$ cat src/rtl/cbus_arbiter.sv
// Shares one cbus port among NUM_REQ cache requesters; grant held for a whole burst.
// Define CBUS_ARB_FIXED_PRIO_EN for fixed-priority selection (default: round-robin).
package cbus_pkg;
    // len is beats-1: 8'd0 = MLEN1, 8'd255 = MLEN256
    typedef struct packed {
        logic        valid;
        logic        is_write;
        logic [2:0]  size;
        logic [63:0] addr;
        logic [7:0]  len;
        logic [7:0]  strobe;
        logic [63:0] data;
    } cbus_req_t;

    typedef struct packed {
        logic        ready;
        logic        last;
        logic [63:0] data;
    } cbus_resp_t;
endpackage

module cbus_arbiter
    import cbus_pkg::*;
#(
    parameter int NUM_REQ = 2,
    localparam int IDX_W = (NUM_REQ > 1) ? $clog2(NUM_REQ) : 1
) (
    input  logic                        clk,
    input  logic                        reset,
    input  cbus_req_t  [NUM_REQ-1:0]    ireqs,
    output cbus_resp_t [NUM_REQ-1:0]    iresps,
    output cbus_req_t                   oreq,
    input  cbus_resp_t                  oresp,
    output logic                        busy,
    output logic       [IDX_W-1:0]      grant_idx
);

    typedef enum logic {IDLE = 1'b0, BUSY = 1'b1} state_t;

    state_t           r_state, w_next;
    logic [IDX_W-1:0] r_grant;
    logic [IDX_W-1:0] w_winner;
    logic [IDX_W-1:0] w_cand;
    logic             w_any;
    logic             w_done;

    assign w_done    = oresp.ready && oresp.last;
    assign grant_idx = r_grant;

`ifdef CBUS_ARB_FIXED_PRIO_EN
    // Scan from the top so the lowest valid index is the last to overwrite.
    always_comb begin
        w_any    = 1'b0;
        w_winner = '0;
        w_cand   = '0;
        for (int k = NUM_REQ - 1; k >= 0; k--) begin
            w_cand = IDX_W'(k);
            if (ireqs[w_cand].valid) begin
                w_any    = 1'b1;
                w_winner = w_cand;
            end
        end
    end
`else
    logic [IDX_W-1:0] r_rr;
    logic [IDX_W-1:0] w_rr_next;
    int               w_scan;

    always_comb begin
        w_any    = 1'b0;
        w_winner = r_rr;
        w_cand   = '0;
        w_scan   = 0;
        for (int k = 0; k < NUM_REQ; k++) begin
            w_scan = int'(r_rr) + k;
            if (w_scan >= NUM_REQ) w_scan = w_scan - NUM_REQ;
            w_cand = IDX_W'(w_scan);
            if (!w_any && ireqs[w_cand].valid) begin
                w_any    = 1'b1;
                w_winner = w_cand;
            end
        end
    end

    // Explicit wrap so non-power-of-2 NUM_REQ never lands on an unused index.
    assign w_rr_next = (r_grant == IDX_W'(NUM_REQ - 1)) ? '0 : r_grant + 1'b1;

    always_ff @(posedge clk) begin
        if (reset)                          r_rr <= '0;
        else if (r_state == BUSY && w_done) r_rr <= w_rr_next;
    end
`endif

    always_ff @(posedge clk) begin
        if (reset) r_state <= IDLE;
        else       r_state <= w_next;
    end

    always_ff @(posedge clk) begin
        if (reset)                         r_grant <= '0;
        else if (r_state == IDLE && w_any) r_grant <= w_winner;
    end

    // Leaving BUSY always lands in IDLE, so a new selection never overlaps the final beat.
    always_comb begin
        w_next = r_state;
        case (r_state)
            IDLE:    if (w_any)  w_next = BUSY;
            BUSY:    if (w_done) w_next = IDLE;
            default: w_next = IDLE;
        endcase
    end

    always_comb begin
        oreq   = '0;
        iresps = '0;
        busy   = (r_state == BUSY);
        if (r_state == BUSY) begin
            oreq            = ireqs[r_grant];
            iresps[r_grant] = oresp;
        end
    end

`ifdef ASSERT
    a_owner_holds_valid: assert property (@(posedge clk) disable iff (reset)
        (r_state == BUSY) |-> ireqs[r_grant].valid);
`endif

endmodule

$ cat config.mk
export PLATFORM = asap7
export DESIGN_NAME = cbus_arbiter
export DESIGN_NICKNAME = d
export VERILOG_FILES = /design/src/rtl/cbus_arbiter.sv
export SDC_FILE = /design/constraint.sdc
export NUM_CORES = 1
export LEC_CHECK = 0
export BUFFER_PORTS_ARGS = -buffer_cell BUFx2_ASAP7_75t_R
export CORE_AREA = 1 1 21.5 21.7
export CORNER = TC
export DETAILED_ROUTE_END_ITERATION = 16
export DIE_AREA = 0 0 22.5 22.7
export SLEW_MARGIN = 0
export SYNTH_ARGS = -nofsm -noshare
export SYNTH_HDL_FRONTEND = slang
export SYNTH_SLANG_ARGS = --single-unit
export TNS_END_PERCENT = 20
$ cat constraint.sdc
# times in ps, capacitances in fF
create_clock -name clk -period 190 [get_ports clk]
set_clock_uncertainty 5 [all_clocks]
set_input_delay 9.5 -clock clk [delete_from_list [all_inputs] [get_ports clk]]
set_output_delay 9.5 -clock clk [all_outputs]
set_load 2 [all_outputs]
==> results of run 1 <==
## power breakdown
group          switching [W]  internal, W
logic               0.000295     0.000438
registers         0.00000138    0.0000206
clock network     0.00000960    0.0000331
## tightest hold or removal path: cells and delay by family
kind | cells | cell delay [ps]
buf+inv | 3 | 38
simple gates | 1 | 15
## cell type report
cell class / count / area, um2
Multi-Input combinational cell: 590 / 52.0
Fill cell: 1916 / 306
Inverter: 3 / 0.248
Clock buffer: 4 / 0.379
Sequential cell: 3 / 0.904
Timing Repair Buffer: 696 / 55.6
Tap cell: 152 / 4.43
## placed cells by master, fill, tap and decap left out, drive strengths merged
cell type	count
DFFHQN	3
OR3	1
NAND2	2
AND3	68
NOR2	2
AO32	1
AOI211	1
AO21	149
BUF	700
AND2	365
INV	3
NAND3	1
## cell families (layout without fill, tap and decap cells)
logic type / after synthesis / in the layout / share of synthesized area
and+or+nand+nor: 438 / 439 / 0.646
AOI/OAI and AO/OA: 151 / 151 / 0.224
buffers and inverters: 74 / 703 / 0.116
DFF: 3 / 3 / 0.0147
## worst max path at each step
stage                           start           to
2_1_floorplan  grant_idx$_SDFFE_PP0P_    oreq[139]
3_3_place_gp   grant_idx$_SDFFE_PP0P_  iresps[127]
3_5_place_dp   grant_idx$_SDFFE_PP0P_  iresps[127]
4_1_cts        grant_idx$_SDFFE_PP0P_   iresps[99]
5_1_grt        grant_idx$_SDFFE_PP0P_     oreq[66]
6_report       grant_idx$_SDFFE_PP0P_     oreq[86]
## layer usage
metal / vias to the layer above / share of wire / wire length, um
M7: - / 0 / 0
M5: 2 / 0.092 / 304
M1: 3408 / - / -
M3: 872 / 0.42 / 1380
M4: 306 / 0.18 / 607
M2: 4033 / 0.30 / 1000
M6: 2 / 0 / 0
## per-stage QoR
stage          TNS, ps  worst slack (ps)  utilization  cells
2_1_floorplan     -331             -3.24            -    666
3_3_place_gp    -11210             -53.5        0.259   1428
5_1_grt         -26058              -105        0.271   1448
4_1_cts         -23660             -95.0        0.269   1447
6_report        -23513             -95.8        0.271   1448
3_5_place_dp    -11500             -54.4        0.259   1428
## sequential cells by signal, indices dropped and copies added, names as in the netlist
name,count
busy,1
grant_idx,1
r_rr,1
## repair_timing
action,in CTS,in global routing
hold buffers,4,0
pin swaps,16,0
endpoints found under the setup margin,285,286
gates cloned,10,0
setup buffers,1,1
hold endpoints to repair,3,0
gates resized for setup,77,5
==> impl_summary.md, run 1 <==
Outcome
The flow ran to the end, but the final reports show violations. The final reports fail on negative setup slack.

Power
In this run the static leakage power is between 100 and 150 nW. The total chip power is ~0.00080 W. For this design the ratio of total power to cell area is 7020 nW/um2. VDD sags by at most roughly 2.2 mV.

Detailed routing
In the routed design, unresolved DRC markers number 0. The routed layout has approximately 8,600 vias. For this block, the initial DRC count from the detailed router was between 150 and 200. The count of nets left with antenna violations after detail routing is 0. Dividing the detail-routed wire length by the instance count gives approximately 2.3 um.

After detailed routing, the number of vias per cell comes to a little under 6. For this block, the routed nets add up to between 3 and 4 mm of wire. The first-pass iteration count of the detailed router is 4.

GRT
In the global route stage, M3 resource usage came out at 0.136. The total track usage is 0.0718. The global-route wire length before repair is between 4 and 5 mm. The M4 track demand over resource in global routing is 0.0523. The number of global-route vias before repair is approximately 8,500.

The global-route track usage on M2 is 0.133. The pin count of the biggest net entering global routing is 46. The total overflow left after global routing is 0. The busiest metal layer after global routing is M3.

Placement
At the end of routability-driven placement, the weighted congestion stood at ~0.6. The area after detailed placement is approximately 110 um2. The HPWL after detailed placement is approximately 2.9 mm. The number of input and output port buffers inserted is roughly 650.

Synth
The most used flip-flop cell after synthesis is DFFHQNx1_ASAP7_75t_R. The average cell area after synthesis is roughly 0.09 um2. The unique cell type count in the Yosys netlist is 18.

The sequential fraction of the synthesis area is 0.0147. Ranked by instance count, the synthesized netlist is headed by 364 x AND2x2_ASAP7_75t_R, 149 x AO21x1_ASAP7_75t_R, 68 x AND3x1_ASAP7_75t_R, 38 x BUFx2_ASAP7_75t_R, 15 x BUFx3_ASAP7_75t_R. Of the post-synthesis cell area, the dominant cell type holds 0.535. The count of synthesis-stage warnings from yosys is 1. The synthesized instance count is 666. The synthesized design contains 3 register bits. Ranked by total cell area, the synthesized netlist is headed by AND2x2_ASAP7_75t_R 53%, AO21x1_ASAP7_75t_R 22%, AND3x1_ASAP7_75t_R 10%, BUFx2_ASAP7_75t_R 4.7%, BUFx6f_ASAP7_75t_R 3.4%. Summed over all instances, the cell type with the most area after synthesis is AND2x2_ASAP7_75t_R. The most numerous cell in the Yosys netlist is AND2x2_ASAP7_75t_R. Of all flip-flops after synthesis, the portion carrying an async set or reset was 0. The net count after synthesis is slightly above 1,000. The cell area after synthesis is a little under 60 um2.

Worst setup path
Along the worst path, the maximum fanout reaches 27. STA classifies the critical path startpoint as a flip-flop. The category of the worst setup path capture point is an output port.

The worst register-to-register path ends at r_rr$_SDFFE_PP0P_. The delay of the slowest cell on the worst path is around 73 ps. For the worst flop-to-flop path, the logic depth is 6. The start-to-end type of the worst setup path is flip-flop to output port. The worst register-to-register path begins at grant_idx$_SDFFE_PP0P_. The dominant cell type by count on the critical path is AND2x2_ASAP7_75t_R.

The data arrival time of the critical path is roughly 270 ps. The worst register-to-register path has a setup slack of -43 ps. For the worst setup path, the data required time is approximately 180 ps. The critical path goes through BUFx6f -> BUFx12f -> AND2x2 -> AO21x1 -> AND2x2 -> BUFx2. The number of buffers and inverters on the critical path is 3. The largest delay contributor family on the critical path is buffers and inverters. The critical path crosses 6 cells after its start point. The slowest library cell on the worst path is DFFHQNx3_ASAP7_75t_R.

Flow run
The tool flagged a number of max-cap violations equal to 0.

Clock network
For the worst-skew pair, the clock arrives at the later sink with an insertion delay of around 44 ps. The clock net in this run drives a total of 3 sinks. In this run the deepest clock path goes through 2 buffers.

In this run the number of H-tree levels came out at 1. Clock-pin slew was measured on the worst setup and hold paths at 10 ps. Clock tree synthesis selected as its root buffer the cell BUFx4_ASAP7_75t_R. The number of buffers inserted during clock tree synthesis is 3. TritonCTS built the clock tree.

Layout
The finished layout cell area is ~110 um2. The number of antenna cells inserted is 0. The ratio of cells with drive above 1 in the final layout is 0.826. In the final design database the tool counted around 1,700 nets. The relative area change from synthesis to final layout is 90.8%.

Floorplanning
The overall die area is 511 um2. The initialized floorplan defines 76 standard-cell rows. The core box area is approximately 420 um2. The initial utilization of the core area, before any placement, comes to 0.142.

In this run the count of I/O pins placed on the die edge is roughly 650. The height of the die is roughly 23 um. The overall die width is between 20 and 25 um.

STA
Subtracting the final worst setup slack from the clock period gives roughly 290 ps. The final worst-path cycle share is 1.50. The final hold violation count was 0. The number of pins exceeding their max-slew limit in the final report was 0. Setup slack on the critical path of the routed design comes to -95.8 ps. At the pin with the least slew margin, the transition time is approximately 55 ps.

Timing would allow up to approximately 3500 MHz. Setup repair after global routing could not meet its margin everywhere. Measured against its own limit, the worst slew margin works out to 0.828. Hold is met by ~2.2 ps. The final-report setup violation count is around 290.

Worst hold path
The tightest min-delay check is of the input port to flip-flop type. The launch instance of the worst min-delay path is reset. The worst hold path terminates at busy$_SDFF_PP0_.

The worst hold path stage count is 4.
Power figures use the tool's default switching activity.
==> inputs of run 2 (changes only) <==
--- a/config.mk
+++ b/config.mk
@@ -5,11 +5,11 @@
 export SDC_FILE = /design/constraint.sdc
 export NUM_CORES = 1
 export LEC_CHECK = 0
-export BUFFER_PORTS_ARGS = -buffer_cell BUFx2_ASAP7_75t_R
-export CORE_AREA = 1 1 21.5 21.7
+export CORE_AREA = 1 1 21 21.2
 export CORNER = TC
 export DETAILED_ROUTE_END_ITERATION = 16
-export DIE_AREA = 0 0 22.5 22.7
+export DIE_AREA = 0 0 22 22.2
+export DONT_BUFFER_PORTS = 1
 export SLEW_MARGIN = 0
 export SYNTH_ARGS = -nofsm -noshare
 export SYNTH_HDL_FRONTEND = slang
==> run 2 against run 1 <==
Net effect: the run still ends with negative setup slack unresolved; first-iteration DRC count up 14%; setup slack got worse by 8.9 ps; non-clock buffer count fell by 641; combinational power is 29% lower; via count is 29% lower; register-to-register slack better by 12 ps; count of clock-buffer cells in the layout stayed put; clock power about the same; flip-flop and latch count is the same; sequential share of layout area up 0.47 points; sequential power barely moved; largest cell class is now multi-input combinational cells.
==> impl_summary.md, run 2 (synthesis results as in run 1) <==
Floorplanning
The overall die area is 488 um2. The height of the die is 22.2 um. The initialized floorplan defines 74 standard-cell rows. After floorplanning, the core was sized to cover about 400 um2. The initial core utilization is 0.150. During I/O placement, the number of pins put on the boundary was ~650.

The overall die width is 22 um.

GRT
The number of global-route vias before repair was 5,925. The first global-routing pass estimated between 3 and 4 mm of wire. Global routing finished with a remaining overflow of 0. The total track usage is 0.0627.

Entering global routing, the biggest net connects 82 pins.

STA
Across all setup checks in the final design, the least slack found is -105 ps. The relative slew slack is 0.524. Setup violations remaining at the end of the flow were counted as approximately 290. The sum of negative setup slack is -22,097 ps. The final hold violation count was 0. The slew at the pin with the worst max-slew slack is approximately 150 ps.

The top achievable clock speed is 3390 MHz. The number of pins exceeding their max-slew limit in the final report is 0. Setup repair after global routing could not meet its margin everywhere. In the finished design, the share of the clock period the worst path needs comes to 1.55. Subtracting the final worst setup slack from the clock period gives 295 ps.

Power
Of the total power, the share spent switching nets is 0.423. The share of total power dissipated in combinational logic is 0.889. The leakage power summed over all cells is approximately 81 nW. The total chip power is between 0.0005 and 0.0006 W.

The portion of total power attributed to the clock network is 0.074. The power per standard cell area is 8140 nW/um2. Summed over all nets, the switching power comes to approximately 0.00025 W. Of the total power, registers draw 0.038. The maximum vdd ir drop is between 1.5 and 2 mV. Internal power comes to approximately 0.00034 W.

Worst setup path
The critical path starts at busy$_SDFF_PP0_. The highest fanout seen on the critical path is 81. The startpoint identified for the worst register-to-register timing path is grant_idx$_SDFFE_PP0P_. The critical path goes through INVx4 -> BUFx24 -> BUFx6f -> AND2x2. The start-to-end type of the worst setup path is flip-flop to output port. The largest single stage delay on the critical path is approximately 62 ps. STA puts the critical path data arrival time at approximately 280 ps. STA classifies the critical path startpoint as a flip-flop. At the worst endpoint, the required time is between 150 and 200 ps. The slowest library cell on the worst path is DFFHQNx1_ASAP7_75t_R.

The category of the worst setup path capture point is an output port. For the worst flop-to-flop path, the logic depth is 5.

Layout
Leaving out fill and tap cells, the most frequent cell in the layout is AND2x2_ASAP7_75t_R. The final net count is around 1,000. With fillers left out, the area of the finished cells amounts to just over 70 um2. Leaving out fill and tap cells, the most frequent cells in the layout are 313 x AND2x2_ASAP7_75t_R, 149 x AO21x1_ASAP7_75t_R, 52 x AND2x4_ASAP7_75t_R, 51 x AND3x2_ASAP7_75t_R, 16 x AND3x1_ASAP7_75t_R. The core utilization of the finished layout is 0.180. The count of non-filler cells in the finished layout is between 800 and 900. In the final layout, the share of cells above drive strength 1 is 0.734.

The relative area change from synthesis to final layout is 20.0%. The number of antenna cells inserted is 0. The layout has ~1,600 filler cells.

Clock network
The root buffer cell is BUFx4_ASAP7_75t_R. The CTS clock-pin slew for the worst setup and hold paths is around 10 ps. The maximum clock insertion buffer count is 2. The clock latency on the worst-skew pair is between 40 and 50 ps. The number of sinks handled by clock tree synthesis is 3. The CTS tree is done. The number of buffers inserted during clock tree synthesis is 3.

In this run the number of H-tree levels came out at 1.

Placement
The number of input and output port buffers inserted is 0. The placer's final routability congestion estimate is 0.626. The area after detailed placement is 61.4 um2. Once placement completed, the tool counted placed cells totaling roughly 770. The wire-length estimate of the detail-placed layout is between 2 and 2.5 mm.

Flow run
Across the run, the number of max-cap violations was 0.

Outcome
The final reports fail on negative setup slack. The flow ran to the end, but the final reports show violations.

Detailed routing
Once detail routing completed, the nets flagged for antenna violations numbered 0. For this run, design rule violations remaining after detail routing come to 0. The overall via count from detail_route is 6,088.

After detailed routing, the total wire length is slightly below 3 mm. For this block, the initial DRC count from the detailed router was 184. The average wire per standard cell is between 3 and 4 um. The first TritonRoute pass finished after 4 iterations. The vias per cell is between 7 and 8.

Worst hold path
Counting instances, the worst hold path has a depth of 4. The launch instance of the worst min-delay path is reset. The worst min-delay path class is input port to flip-flop.
-- run 2: changes by cell type in the layout (fill, tap and decap cells not counted), sizes merged --
| cell | previous run | this run |
|---|---|---|
| BUF | 700 | 59 |
| NOR2 | 2 | 1 |
-- run 2: final timing paths --
check	to	slack (ps)
max	oreq[119]	-105
max reg2reg	grant_idx$_SDFFE_PP0P_	-30
min reg2reg	r_rr$_SDFFE_PP0P_	57
min	busy$_SDFF_PP0_	3
-- run 2: worst max-delay path, delay by kind of cell, from the launching register on --
family | cells | cell delay (ps)
buffers and inverters | 3 | 98
AND/OR/NAND/NOR | 1 | 27
flip-flops | 1 | 62
-- run 2: repair_timing --
| action | 4_1_cts | 5_1_grt |
|---|---|---|
| setup endpoints to repair | 285 | 285 |
| cloned | 6 | 7 |
| hold buffers | 9 | 0 |
| pin swaps | 5 | 14 |
| endpoints found under the hold margin | 3 | 0 |
| setup buffers | 7 | 1 |
| resized for setup | 39 | 114 |
-- run 2: power by group through the flow --
stage	registers, W	clock network (W)	logic, W
after detailed placement	0.0000227	0	0.000457
final	0.0000220	0.0000428	0.000517
after floorplan	0.0000218	0	0.000427
after global routing	0.0000221	0.0000448	0.000537
after global placement	0.0000227	0	0.000453
after CTS	0.0000220	0.0000433	0.000490
-- run 2: final cells by class --
type                            instances  area, um2  share of cell area
Tap cell                              148       4.32              0.0604
Inverter                                3      0.277             0.00388
Sequential cell                         3      0.904              0.0126
Timing Repair Buffer                   55       9.93               0.139
Clock buffer                            4      0.379             0.00530
Multi-Input combinational cell        589       55.7               0.779
-- run 2: per-stage QoR --
step | worst slack (ps) | hold WS (ps)
after floorplan | -3.24 | 0.193
final | -105 | 3.15
after detailed placement | -64.0 | 3.13
after global placement | -61.6 | 2.66
after global routing | -106 | 6.82
after CTS | -94.5 | 5.23
-- run 2: per-layer routing --
layer	part of all wire	up-vias	routed length, um	global-route usage
M4	0.22	304	661	0.0598
M7	0	-	0	0
M3	0.39	874	1170	0.111
M5	0.11	2	332	0.0369
M1	-	2123	-	-
M2	0.27	2781	801	0.104
M6	0.0017	4	5	0.00243
==> inputs of run 3 (changes only) <==
--- a/config.mk
+++ b/config.mk
@@ -5,10 +5,11 @@
 export SDC_FILE = /design/constraint.sdc
 export NUM_CORES = 1
 export LEC_CHECK = 0
-export CORE_AREA = 1 1 21 21.2
+export CORE_AREA = 1 1 21.4 21.6
 export CORNER = TC
+export CTS_BUF_LIST = BUFx2_ASAP7_75t_R BUFx4_ASAP7_75t_R BUFx8_ASAP7_75t_R
 export DETAILED_ROUTE_END_ITERATION = 16
-export DIE_AREA = 0 0 22 22.2
+export DIE_AREA = 0 0 22.4 22.6
 export DONT_BUFFER_PORTS = 1
 export SLEW_MARGIN = 0
 export SYNTH_ARGS = -nofsm -noshare
==> run 3 against run 2 <==
Net effect: the run still ends with negative setup slack unresolved; utilization shrank 0.56 points; register-to-register slack worse by 6 ps; die area increased by 3.7%; hold slack worse by 0.33 ps; cell area rose by 1.6%; sequential power hardly changed; via count up 1.3%; setup slack better by 5.7 ps; cell count unchanged; sequential share of layout area about the same; critical path depth is 1 higher; critical endpoint is now oreq[50].
==> impl_summary.md, run 3 (synthesis results as in run 1) <==
Placement
The number of placed cells counting well taps is between 700 and 800. Detailed placement ended at an HPWL of approximately 2.2 mm. OpenSTA, run right after detailed placement, puts the worst setup slack at -89.3 ps.

Routability-driven placement finished with a final weighted congestion of between 0.6 and 0.7. During placement, the flow inserted port buffers numbering 0. In this run the cell area measured after placement is 61.5 um2.

Layout
The leading cell type in the layout, fill and taps excluded is AND2x2_ASAP7_75t_R. The number of antenna cells inserted is 0. The final net count is between 1,000 and 1,500.

The count of non-filler cells in the finished layout is between 800 and 900. The finished layout cell area is roughly 73 um2. Leaving out fill and tap cells, the most frequent cells in the layout are 287 x AND2x2_ASAP7_75t_R, 149 x AO21x1_ASAP7_75t_R, 78 x AND2x4_ASAP7_75t_R, 67 x AND3x1_ASAP7_75t_R. The relative area change from synthesis to final layout is 22.0%.

Of the cells placed in the final design, the portion with a size suffix greater than 1 is 0.654. Measured on the finished design, the core utilization comes to 0.174.

Worst setup path
The start-to-end type of the worst setup path is flip-flop to output port. The delay of the slowest cell on the worst path is 77 ps. At the worst endpoint, the required time is ~180 ps.

The kind of start point of the critical path is a flip-flop. The highest fanout seen on the critical path is 25. STA classifies the critical path endpoint as an output port.

The cell family contributing the most delay on the critical path is flip-flops. The largest individual stage delay along the critical path comes from the cell DFFHQNx3_ASAP7_75t_R. The count of buffer and inverter cells on the critical path is 2. The critical path goes through BUFx12f -> BUFx24 -> AND2x4 -> AO21x1 -> AND2x2. The data arrival time of the critical path is about 270 ps.

Clock network
The cell sitting at the root of the clock tree is a BUFx4_ASAP7_75t_R. The clock reaches the later pin of the worst-skew pair after approximately 44 ps. The maximum clock insertion buffer count is 2. The number of buffers inserted during clock tree synthesis is 3. In this run the number of H-tree levels came out at 1. After clock tree synthesis, the clock-pin slew on the worst setup and hold paths is 10 ps. The clock drives 3 sinks. TritonCTS built the clock tree.

Detailed routing
The detailed router placed approximately 6,200 vias in this run. The first TritonRoute pass finished after 4 iterations. In this run, the number of DRC markers left after iteration 0 of detailed routing was 131. The average wire per standard cell is between 3 and 4 um. After detailed routing, the number of remaining DRC violations is 0.

In this run the remaining antenna-violating nets after routing total 0. The vias per cell is approximately 7.7. The total routed wirelength is roughly 2.7 mm.

Power
The switching power as a share of total power is 0.414. Internal power comes to roughly 0.00035 W. The leakage power summed over all cells is approximately 80 nW.

Of the total power, registers draw 0.037. The power per standard cell area is around 8200 nW/um2. Of the total power, combinational logic draws 0.890.

Of the total power, the clock network draws 0.073. The maximum vdd ir drop is 1.75 mV. The switching component of the power is approximately 0.00025 W.

Flow run
The max-cap violation count is 0.

Outcome
The flow ran to the end, but the final reports show violations. The checks that failed: negative setup slack.

Floorplanning
The overall die area is ~500 um2. The overall die width is around 22 um. The initial core utilization is 0.143. The height of the die is 22.6 um. The total number of placement rows is 76. The floorplan step defined a core boundary enclosing between 400 and 500 um2. During I/O placement, the number of pins put on the boundary was between 600 and 700.

STA
At the pin with the least slew margin, the transition time is roughly 160 ps. Setup violations remaining at the end of the flow were counted as around 290. After routing, the total negative slack on setup checks comes to -23,151 ps. Subtracting the final worst setup slack from the clock period gives roughly 290 ps.

Setup slack on the critical path of the routed design comes to -99.0 ps. The worst pin sits at a relative slew slack of 0.493. The top achievable clock speed is 3460 MHz. Of the available clock period, the critical path in the final layout requires 1.52. The number of pins exceeding their max-slew limit in the final report came to 0.

The final hold violation count is 0. Setup repair after global routing could not meet its margin everywhere.

Worst hold path
The worst min-delay path class is input port to flip-flop.

GRT
The global-route wire length before repair is roughly 3.4 mm. The pin count of the biggest net entering global routing is 92. The total congestion overflow is 0. The total track usage is 0.0529. The number of global-route vias before repair is 5,696.
## run 3: repair_timing
action	4_1_cts	5_1_grt
pin swaps	0	54
gates cloned	1	14
resized for setup	7	104
hold buffers	9	0
setup buffers	2	7
endpoints found under the hold margin	3	0
endpoints found under the setup margin	286	286
## run 3: cell type report
class / instances / area (um2)
fill: 1615 / 345
multi-input combinational: 589 / 56.3
timing repair buffer: 51 / 10.3
tap: 152 / 4.43
sequential: 3 / 0.904
clock buffer: 4 / 0.379
inverter: 3 / 0.248
## run 3: final timing paths
path | from | to | slack [ps] | cells past startpoint
setup / recovery | grant_idx$_SDFFE_PP0P_ | oreq[50] | -99 | 5
hold / removal | reset | busy$_SDFF_PP0_ | 3 | 4
setup reg to reg | grant_idx$_SDFFE_PP0P_ | r_rr$_SDFFE_PP0P_ | -36 | 6
hold reg to reg | r_rr$_SDFFE_PP0P_ | r_rr$_SDFFE_PP0P_ | 55 | 1
## run 3: tightest hold or removal path: cells and delay by family
kind	cells	cell delay, ps
buf+inv	3	40
simple gates	1	15
## run 3: through the flow
step                hold slack, ps  power, W
floorplan                    0.193  0.000449
global placement              1.29  0.000469
detailed placement            1.28  0.000473
CTS                           2.24  0.000528
global route                  3.15  0.000617
finish                        2.83  0.000595
## run 3: per-layer routing
| metal | GRT usage | routed length (um) |
|---|---|---|
| M7 | 0 | 0 |
| M6 | 0 | 0 |
| M5 | 0.0349 | 304 |
| M4 | 0.0478 | 591 |
| M3 | 0.0892 | 1070 |
| M2 | 0.0932 | 780 |
## run 3: power groups by stage
stage / logic, W / registers [W] / clock network [W]
2_1_floorplan: 0.000427 / 0.0000218 / 0
4_1_cts: 0.000463 / 0.0000220 / 0.0000430
3_3_place_gp: 0.000446 / 0.0000225 / 0
6_report: 0.000530 / 0.0000222 / 0.0000432
3_5_place_dp: 0.000451 / 0.0000225 / 0
5_1_grt: 0.000549 / 0.0000223 / 0.0000457
